--- src/rtl/dsp_pkg.sv ---
// Shared DSP definitions for the chorus path (LFO and delay buffer).
package dsp_pkg;

    // Width of the folded triangle fed to the depth multiplier
    localparam int TRI_WIDTH = 16;

    // Buffer depth minus guard margin minus average delay (7680 - 10 - 882)
    localparam int DEFAULT_MAX_DEPTH = 6788;

    typedef enum logic [1:0] {
        LFO_IDLE,
        LFO_RUN,
        LFO_STOP
    } lfo_state_t;

endpackage

--- src/rtl/lfo_depth_scaler.sv ---
// Second pipeline stage of the chorus LFO: folds the phase into a triangle,
// scales it by the active depth and registers the extra delay.
module lfo_depth_scaler
    import dsp_pkg::*;
#(
    parameter int ADDR_WIDTH = 13
) (
    input  logic                    clk,
    input  logic                    rst_n,
    input  logic [TRI_WIDTH:0]      phase_hi_i,
    input  logic [ADDR_WIDTH-1:0]   depth_act_i,
    input  logic                    tick_d1_i,
    output logic [ADDR_WIDTH-1:0]   delay_o,
    output logic                    delay_valid_o
);

    localparam int PROD_WIDTH = TRI_WIDTH + ADDR_WIDTH;

    logic [TRI_WIDTH-1:0]  w_fold;
    logic [TRI_WIDTH-1:0]  w_tri;
    logic [PROD_WIDTH-1:0] w_prod;
    logic [ADDR_WIDTH-1:0] w_delay;

    // Falling half of the triangle mirrors the rising half, so the descending
    // side sits one LSB below the ascending side at matching offsets.
    assign w_fold  = phase_hi_i[TRI_WIDTH-1:0];
    assign w_tri   = phase_hi_i[TRI_WIDTH] ? ~w_fold : w_fold;
    assign w_prod  = {{ADDR_WIDTH{1'b0}}, w_tri} * {{TRI_WIDTH{1'b0}}, depth_act_i};
    assign w_delay = ADDR_WIDTH'(w_prod >> TRI_WIDTH);

    // Register the scaled delay once per delayed tick; hold it otherwise
    always_ff @(posedge clk) begin
        if (!rst_n) begin
            delay_o       <= '0;
            delay_valid_o <= 1'b0;
        end else begin
            delay_valid_o <= tick_d1_i;
            if (tick_d1_i) begin
                delay_o <= w_delay;
            end
        end
    end

endmodule

--- src/rtl/chorus_lfo.sv ---
// Triangle LFO producing the chorus extra read delay. Phase accumulator,
// shadowed rate/depth (loaded only at the triangle zero point) and the
// run/stop sequencer live here; the fold and multiply live in the scaler.
//
// state    | meaning
// ---------+--------------------------------------------------------------
// LFO_IDLE | phase parked at 0, delay computes to 0; enabled tick starts
// LFO_RUN  | phase advances every tick
// LFO_STOP | phase runs on until it wraps, then parks at 0
module chorus_lfo
    import dsp_pkg::*;
#(
    parameter int ADDR_WIDTH  = 13,
    parameter int PHASE_WIDTH = 24,
    parameter int RATE_WIDTH  = 16,
    parameter int MAX_DEPTH   = DEFAULT_MAX_DEPTH
) (
    input  logic                    clk,
    input  logic                    rst_n,
    input  logic                    sample_tick_i,
    input  logic                    enable_i,
    input  logic [RATE_WIDTH-1:0]   rate_i,
    input  logic [ADDR_WIDTH-1:0]   depth_i,
    output logic [ADDR_WIDTH-1:0]   delay_o,
    output logic                    delay_valid_o
);

    localparam logic [ADDR_WIDTH-1:0] MAX_DEPTH_W = ADDR_WIDTH'(MAX_DEPTH);

    lfo_state_t              r_state;
    logic [PHASE_WIDTH-1:0]  r_phase;
    logic [RATE_WIDTH-1:0]   r_rate_act;
    logic [ADDR_WIDTH-1:0]   r_depth_act;
    logic                    r_at_zero;
    logic                    r_tick_d1;

    logic [RATE_WIDTH-1:0]   w_step;
    logic [PHASE_WIDTH:0]    w_sum;
    logic                    w_carry;
    logic [ADDR_WIDTH-1:0]   w_depth_clamp;

    // At the zero point the new rate takes effect on the very tick it loads
    assign w_step        = r_at_zero ? rate_i : r_rate_act;
    assign w_sum         = {1'b0, r_phase} + (PHASE_WIDTH+1)'(w_step);
    assign w_carry       = w_sum[PHASE_WIDTH];
    assign w_depth_clamp = (depth_i > MAX_DEPTH_W) ? MAX_DEPTH_W : depth_i;

    // Accumulator, shadow registers and sequencer, all advanced by the sample tick
    always_ff @(posedge clk) begin
        if (!rst_n) begin
            r_state     <= LFO_IDLE;
            r_phase     <= '0;
            r_rate_act  <= '0;
            r_depth_act <= '0;
            r_at_zero   <= 1'b1;
            r_tick_d1   <= 1'b0;
        end else begin
            r_tick_d1 <= sample_tick_i;
            if (sample_tick_i) begin
                if (r_at_zero) begin
                    r_rate_act  <= rate_i;
                    r_depth_act <= w_depth_clamp;
                end
                case (r_state)
                    LFO_IDLE: begin
                        if (enable_i) begin
                            r_state   <= LFO_RUN;
                            r_phase   <= w_sum[PHASE_WIDTH-1:0];
                            r_at_zero <= w_carry;
                        end else begin
                            r_phase   <= '0;
                            r_at_zero <= 1'b1;
                        end
                    end
                    LFO_RUN: begin
                        r_phase   <= w_sum[PHASE_WIDTH-1:0];
                        r_at_zero <= w_carry;
                        if (!enable_i) begin
                            r_state <= LFO_STOP;
                        end
                    end
                    LFO_STOP: begin
                        if (w_carry) begin
                            r_state   <= LFO_IDLE;
                            r_phase   <= '0;
                            r_at_zero <= 1'b1;
                        end else if (enable_i) begin
                            r_state   <= LFO_RUN;
                            r_phase   <= w_sum[PHASE_WIDTH-1:0];
                            r_at_zero <= 1'b0;
                        end else if (r_rate_act == '0) begin
                            // A frozen phase would never wrap; accept the jump to 0
                            r_state   <= LFO_IDLE;
                            r_phase   <= '0;
                            r_at_zero <= 1'b1;
                        end else begin
                            r_phase   <= w_sum[PHASE_WIDTH-1:0];
                            r_at_zero <= 1'b0;
                        end
                    end
                    default: begin
                        r_state   <= LFO_IDLE;
                        r_phase   <= '0;
                        r_at_zero <= 1'b1;
                    end
                endcase
            end
        end
    end

    lfo_depth_scaler #(
        .ADDR_WIDTH (ADDR_WIDTH)
    ) u_scaler (
        .clk           (clk),
        .rst_n         (rst_n),
        .phase_hi_i    (r_phase[PHASE_WIDTH-1 -: TRI_WIDTH+1]),
        .depth_act_i   (r_depth_act),
        .tick_d1_i     (r_tick_d1),
        .delay_o       (delay_o),
        .delay_valid_o (delay_valid_o)
    );

endmodule
--- config.mk ---
export PLATFORM = asap7
export DESIGN_NAME = chorus_lfo
export DESIGN_NICKNAME = d
export VERILOG_FILES = /design/src/rtl/dsp_pkg.sv /design/src/rtl/lfo_depth_scaler.sv /design/src/rtl/chorus_lfo.sv
export SDC_FILE = /design/constraint.sdc
export NUM_CORES = 1
export LEC_CHECK = 0
export ABC_CLOCK_PERIOD_IN_PS = 1030
export BUFFER_PORTS_ARGS = -buffer_cell BUFx2_ASAP7_75t_R
export CAP_MARGIN = 20
export CORE_MARGIN = 1
export CORE_UTILIZATION = 40
export CORNER = BC
export CTS_CLUSTER_DIAMETER = 20
export DETAILED_ROUTE_END_ITERATION = 7
export GPL_TIMING_DRIVEN = 0
export PLACE_DENSITY = 0.63
export SYNTH_ARGS = -nofsm -noshare
export SYNTH_HDL_FRONTEND = slang
export SYNTH_HIERARCHICAL = 1
export SYNTH_MINIMUM_KEEP_SIZE = 0
export SYNTH_SLANG_ARGS = --single-unit
--- constraint.sdc ---
# times in ps, capacitances in fF
create_clock -name clk -period 1030 [get_ports clk]
set_input_delay 206 -clock clk [delete_from_list [all_inputs] [get_ports clk]]
set_output_delay 206 -clock clk [all_outputs]
set_load 10 [all_outputs]
==> results of run 1 <==
worst paths after layout:
path                          endpoint  slack [ps]
setup / recovery  u_scaler/delay_o[10]         344
hold / removal    u_scaler/delay_o[11]          44
setup reg to reg  u_scaler/delay_o[10]         344
hold reg to reg   u_scaler/delay_o[11]          44
metal layers:
layer  vias to the layer above  routed length, um  GRT usage (%)
M6                           0                  0              0
M7                           -                  0              0
M1                        4263                  -              -
M3                         493               1850           19.5
M2                        6565               1280           20.1
M5                           0                 45           1.14
M4                          54                241           1.38
power breakdown:
part,internal [W],switching (W)
Combinational,0.0000700,0.0000883
Sequential,0.000113,0.00000545
Clock,0.0000444,0.0000486
cells in the mapped netlist, drive strengths merged, types with 5 or more instances:
cell	number
INV	303
AND2	188
FA	149
NAND2	119
DFFHQN	71
BUF	70
AO21	61
XNOR2	61
XOR2	54
OA211	49
OA21	38
AND3	36
NOR2	36
MAJ	32
OR3	25
OR2	20
AOI21	15
AO22	14
NAND3	12
AND4	11
AO221	11
OAI21	10
OR4	10
NOR3	6
OA22	6
AO32	5
OA31	5
logic make-up (layout without fill, tap and decap cells):
family,after synthesis,in the layout,share of synthesized area [%]
AOI/OAI and AO/OA,226,226,16.1
xor gates and xnor gates,115,115,11.4
adders and majority gates,181,181,21.3
buffers and inverters,373,434,11.7
DFF,71,71,12.7
and+or+nand+nor,470,470,26.8
state kept, by name, indices dropped and copies added (netlist names):
register,count
u_scaler/delay_o,13
r_rate_act,16
r_tick_d1,1
r_at_zero,1
u_scaler/delay_valid_o,1
r_state,2
r_depth_act,13
r_phase,24
final cells by class:
cell class,count,area [sq um]
flip-flops and latches,71,20.7
plain buffers,70,5.63
well taps,148,4.32
clock buffers,11,1.59
repair buffers,45,3.28
multi-input cells,992,123
fillers,2031,229
inverters,303,13.3
clock inverters,5,0.933
worst max-delay path: stages (launching register included):
cell and delay [ps]:
DFFHQNx1 45, INVx1 16, BUFx6f 18, BUFx2 27, XOR2x2 31, BUFx2 27
NAND2x1 18, FAx1 55, FAx1 42, INVx1 15, FAx1 31, INVx1 14
FAx1 51, FAx1 60, XNOR2x2 32, AND2x2 15, AND3x1 15, OA211x2 27
AO31x2 17, OA22x2 24, AOI21x1 20, OA31x2 30, XOR2x2 26, OA21x2 15
stage by stage:
stage          utilization [%]  power (W)  worst slack, ps
6_report                  43.0   0.000370              344
5_1_grt                   43.0   0.000381              317
4_1_cts                   43.0   0.000371              343
3_5_place_dp              42.4   0.000280              342
3_3_place_gp              42.4   0.000279              348
2_1_floorplan                -   0.000260              404
==> out/results.md, run 1 <==
| Stage | Parameter | Reported |
| --- | --- | --- |
| run status | Outcome | finished, final reports clean |
| synthesis | Ranking of synthesized cells by area | FAx1 (19%), DFFHQNx1 (13%), AND2x2 (10%) |
| cts | H-tree depth | 3 |
| layout | Final Non-Filler Cells | 1645 |
| cts | Library cell used as clock root buffer | BUFx4 |
| routing | Post-route ant nets | 0 |
| synthesis | Share of flip-flops with an asynchronous set or reset | 0% |
| setup path | Setup Crit Path Kind | flop to flop |
| cts | Post-CTS setup repair buffer count | 0 |
| timing | Clock period minus final worst setup slack | 686 ps |
| synthesis | Unique masters post-synth | 45 |
| cts | Number of cells upsized or downsized after cts | 0 |
| routing | Iter 0 DRT Violations | 257 |
| layout | Top library cells by usage in the layout, fill and taps aside | INVx1 (302), AND2x2 (186), FAx1 (149), NAND2x1 (112), BUFx2 (107) |
| min path | Path type of the worst min-delay path | flop to flop |
| timing | Final count of negative-setup-slack endpoints | 0 |
| grt | Number of global-route vias before repair | 11000 |
| routing | Mean number of vias per cell | 6.91 |
| synthesis | Cell area after synthesis | 163 sq um |
| setup path | Worst reg2reg path depth | 23 |
| layout | Commonest non-fill, non-tap cell in the layout | INVx1 |
| placement | GPL Wtd Cong | 0.573 |
| timing | Pins Over Slew Limit | 0 |
| timing | Smallest hold slack | 43.6 ps |
| setup path | Endpoint required time on the critical path | 1073 ps |
| placement | Placed Cells incl. Taps | 1629 |
| pwr | Worst supply voltage drop on vdd | 884 uV |
| pwr | Leakage power | 128 nW |
| routing | First-pass DRT Iterations | 4 |
| pwr | Power per Cell Area | 2140 mW/mm^2 |
| placement | Placed cell area | 170 sq um |
| grt | Total congestion overflow | 0 |
| timing | Relative slew margins | 70.6% |
| routing | WL per Instance | 2.08 um |
| synthesis | Number of instances in the synthesized netlist | 1436 |
| synthesis | Fraction of synthesized cell area taken by the top area cell type | 18.7% |
| layout | Area growth from synthesis to final layout | 6.23% |
| min path | Number of cells on the worst hold path | 2 |
| timing | Period Utilization, post-route | 66.6% |
| synthesis | Mean post-synth cell area | 0.113 sq um |
| cts | TritonCTS buffer count | 9 |
| floorplan | Num ports | 47 |
| grt | Global-route wire length before repair | 5.50 mm |
| synthesis | #FFs+latches synth | 71 |
| cts | Number of buffers inserted by hold repair at cts | 0 |
| timing | Measured slew at the worst slew-check pin | 94.2 ps |
| setup path | Timing startpoint of the critical path | r_phase[23] |
| timing | Endpoints failing hold | 0 |
| layout | Fin area | 173 sq um |
| timing | RSZ-0062 raised after global routing | false |
| cts | Clk sinks | 71 |
| setup path | Worst Path Max Fanout | 10 |
| synthesis | Most instantiated flip-flop cell in the synthesis netlist | DFFHQNx1 |
| layout | Number of nets in the finished design | 1674 |
| synthesis | Library cell occupying the most area in the post-synthesis netlist | FAx1 |
| run | Max-Cap Viols | 0 |
| synthesis | Number of nets in the synthesized netlist | 1618 |
| placement | Half-perimeter wire length of the detailed placement result | 2.88 mm |
| cts | Maximum clock insertion buffer count | 2 |
| grt | Overall fraction of global-route tracks in use | 8.75% |
| setup path | Arrival time of the worst setup path | 729 ps |
| cts | Clock tree from TritonCTS | built |
| timing | Post-Route Setup TNS | 0 ps |
| synthesis | Portion of the post-synthesis area used by sequential elements | 12.7% |
| synthesis | Total of warnings raised by yosys | 33 |
| routing | Total routed wirelength | 3.42 mm |
| setup path | Startpoint class of the critical path | flop |
| floorplan | Count of standard-cell rows | 74 |
| cts | Worst-path clk slew | 21 ps |
| routing | Count of unresolved DRC violations after routing | 0 |
| floorplan | Chip width | 22.2 um |
| timing | Maximum clock frequency | 1460 MHz |
| floorplan | Area of the core region | 401 sq um |
| min path | Startpoint of the lowest-slack hold path | u_scaler/delay_o[11] |
| setup path | Reg-to-reg critical path startpoint | r_phase[23] |
| timing | Maximum clock skew at final layout | 4.04 ps |
| setup path | Element type at the critical path end | flop |
| grt | Largest net degree at the start of global routing | 15 |
| floorplan | Initial Utilization | 40.5% |
| floorplan | Full die area | 491 sq um |
| layout | Ant. Diodes | 0 |
| placement | Buffers on Ports | 45 |
| floorplan | Vertical die dimension | 22.2 um |
| cts | Worst skew pair latency | 51 ps |
| layout | Fraction of final layout cells sized beyond drive strength 1 | 39.8% |
| routing | Vias after detailed routing | 11400 |
No activity file was read; power rests on OpenSTA's default activity.
==> inputs of run 2 (changes only) <==
--- a/config.mk
+++ b/config.mk
@@ -5,7 +5,7 @@
 export SDC_FILE = /design/constraint.sdc
 export NUM_CORES = 1
 export LEC_CHECK = 0
-export ABC_CLOCK_PERIOD_IN_PS = 1030
+export ABC_CLOCK_PERIOD_IN_PS = 670
 export BUFFER_PORTS_ARGS = -buffer_cell BUFx2_ASAP7_75t_R
 export CAP_MARGIN = 20
 export CORE_MARGIN = 1
==> constraint.sdc (replaced) <==
# times in ps, capacitances in fF
create_clock -name clk -period 670 [get_ports clk]
set_input_delay 134 -clock clk [delete_from_list [all_inputs] [get_ports clk]]
set_output_delay 134 -clock clk [all_outputs]
set_load 10 [all_outputs]
==> run 2 against run 1 <==
Net effect: total power rose by 54%; count of clock-buffer cells in the layout did not move; register-to-register slack got worse by 310 ps; global-route usage barely moved; critical path type unchanged; largest cell class unchanged.
==> out/results.md, run 2 (same netlist as run 1, synthesis figures left out) <==
| Stage | Parameter | Reported |
| --- | --- | --- |
| pwr | Worst supply voltage drop on vdd | 1360 uV |
| grt | Number of global-route vias before repair | 10900 |
| timing | RSZ-0062 raised after global routing | false |
| setup path | R2r setup slk | 34 ps |
| routing | First-pass DRT Iterations | 4 |
| min path | Path type of the worst min-delay path | flop to flop |
| grt | Total congestion overflow | 0 |
| cts | H-tree depth | 3 |
| run status | Outcome | finished, final reports clean |
| setup path | Worst reg2reg path depth | 24 |
| pwr | Leakage power | 128 nW |
| layout | Flip-flop count of the largest register after layout | 24 |
| timing | Maximum clock frequency | 1570 MHz |
| routing | Vias after detailed routing | 11300 |
| setup path | Timing startpoint of the critical path | r_phase[23] |
| placement | GPL Wtd Cong | 0.573 |
| setup path | Startpoint class of the critical path | flop |
| timing | Relative slew margins | 70.6% |
| setup path | Arrival time of the worst setup path | 679 ps |
| setup path | R2R Path End | u_scaler/delay_o[10] |
| setup path | Endpoint required time on the critical path | 713 ps |
| layout | Core occupancy in the finished layout | 43.0% |
| routing | Total routed wirelength | 3.41 mm |
| run | Max-Cap Viols | 0 |
| min path | Hold endpoint | u_scaler/delay_o[11] |
| setup path | Reg-to-reg critical path startpoint | r_phase[23] |
| layout | Top library cells by usage in the layout, fill and taps aside | INVx1 (301), AND2x2 (186), FAx1 (149), NAND2x1 (112), BUFx2 (105) |
| routing | WL per Instance | 2.07 um |
| timing | Endpoints failing hold | 0 |
| layout | Commonest non-fill, non-tap cell in the layout | INVx1 |
| timing | Final count of negative-setup-slack endpoints | 0 |
| floorplan | Full die area | 491 sq um |
| cts | Library cell used as clock root buffer | BUFx4 |
| layout | Number of nets in the finished design | 1674 |
| floorplan | Count of standard-cell rows | 74 |
| setup path | Setup Crit Path Kind | flop to flop |
| cts | Maximum clock insertion buffer count | 2 |
| routing | Mean number of vias per cell | 6.90 |
| cts | Clock tree from TritonCTS | built |
| floorplan | Vertical die dimension | 22.2 um |
| timing | Maximum clock skew at final layout | 3.96 ps |
| placement | Buffers on Ports | 45 |
| floorplan | Chip width | 22.2 um |
| layout | Area growth from synthesis to final layout | 6.25% |
| routing | Post-route ant nets | 0 |
| cts | TritonCTS buffer count | 9 |
| floorplan | Area of the core region | 401 sq um |
| timing | Clock period minus final worst setup slack | 636 ps |
| timing | Measured slew at the worst slew-check pin | 94.2 ps |
| routing | Iter 0 DRT Violations | 256 |
| grt | Global-route wire length before repair | 5.49 mm |
| pwr | Power per Cell Area | 3290 mW/mm^2 |
| min path | Number of cells on the worst hold path | 2 |
| layout | Ant. Diodes | 0 |
| timing | Smallest hold slack | 43.5 ps |
| placement | Half-perimeter wire length of the detailed placement result | 2.88 mm |
| grt | Largest net degree at the start of global routing | 17 |
| min path | Startpoint of the lowest-slack hold path | u_scaler/delay_o[11] |
| layout | Largest register by flop count | r_phase |
| cts | Worst skew pair latency | 51 ps |
| timing | Pins Over Slew Limit | 0 |
| cts | Worst-path clk slew | 21 ps |
| grt | Overall fraction of global-route tracks in use | 8.74% |
| routing | Count of unresolved DRC violations after routing | 0 |
| floorplan | Initial Utilization | 40.5% |
| setup path | Element type at the critical path end | flop |
| cts | Clk sinks | 71 |
| setup path | Worst Path Max Fanout | 16 |
| timing | Period Utilization, post-route | 95.0% |
| layout | Fraction of final layout cells sized beyond drive strength 1 | 39.9% |
| floorplan | Num ports | 47 |
| layout | Leading registers by flop count | r_phase (24), r_rate_act (16) |
## run 2: worst max path at each step
stage | endpoint | slack [ps] | depth (start not counted)
2_1_floorplan | u_scaler/delay_o[10] | 44 | 23
3_3_place_gp | u_scaler/delay_o[10] | -12 | 23
3_5_place_dp | u_scaler/delay_o[10] | -18 | 23
4_1_cts | u_scaler/delay_o[10] | 24 | 23
5_1_grt | u_scaler/delay_o[10] | 6 | 23
6_report | u_scaler/delay_o[10] | 34 | 24
## run 2: per-stage QoR
| stage | cells | setup slack, ps | TNS, ps | instance area, sq um | total power [W] |
|---|---|---|---|---|---|
| floorplan | 1436 | 43.9 | 0 | 163 | 0.000399 |
| global placement | 1629 | -11.8 | -25.9 | 170 | 0.000429 |
| detailed placement | 1629 | -18.1 | -56.8 | 170 | 0.000431 |
| CTS | 1645 | 23.9 | 0 | 173 | 0.000571 |
| global route | 1645 | 5.62 | 0 | 173 | 0.000586 |
| finish | 1645 | 33.7 | 0 | 173 | 0.000568 |
## run 2: power breakdown
part | switching (W) | internal (W) | total (W)
clock | 0.0000748 | 0.0000682 | 0.000143
combinational | 0.000136 | 0.000108 | 0.000244
sequential | 0.00000839 | 0.000173 | 0.000181
total | 0.000219 | 0.000349 | 0.000568
## run 2: cell type report
cell class | instances | area (sq um)
buffer | 68 | 5.48
clock buffer | 11 | 1.59
clock inverter | 5 | 0.933
fill | 2035 | 229
inverter | 303 | 13.3
multi-input combinational | 992 | 123
sequential | 71 | 20.7
tap | 148 | 4.32
timing repair buffer | 47 | 3.46
## run 2: layer usage
layer  vias up  track usage (%)  wire, um
M7           -                0         0
M6           0                0         0
M5           0             1.14        45
M4          52             1.38       245
M3         506             19.5      1840
M2        6524             20.1      1280
M1        4262                -         -
## run 2: critical path: stages, from the launching register on
cell      delay [ps]
DFFHQNx1          40
INVx1             14
BUFx6f            22
XOR2x2            31
BUFx2             28
AND2x2            24
FAx1              30
INVx1             15
FAx1              38
INVx1             16
FAx1              31
INVx1             14
FAx1              31
INVx1             15
FAx1              50
XNOR2x2           32
AND2x2            16
AND3x1            15
OA211x2           27
AO31x2            17
OA22x2            23
AOI21x1           20
OA31x2            30
XOR2x2            26
OA21x2            15
## run 2: repair_timing
item | 4_1_cts | 5_1_grt
resized for setup | 0 | 1
hold buffers | 0 | 0
pin swaps | 4 | 4
setup buffers | 1 | 1
endpoints found under the setup margin | 5 | 1
gates cloned | 0 | 0
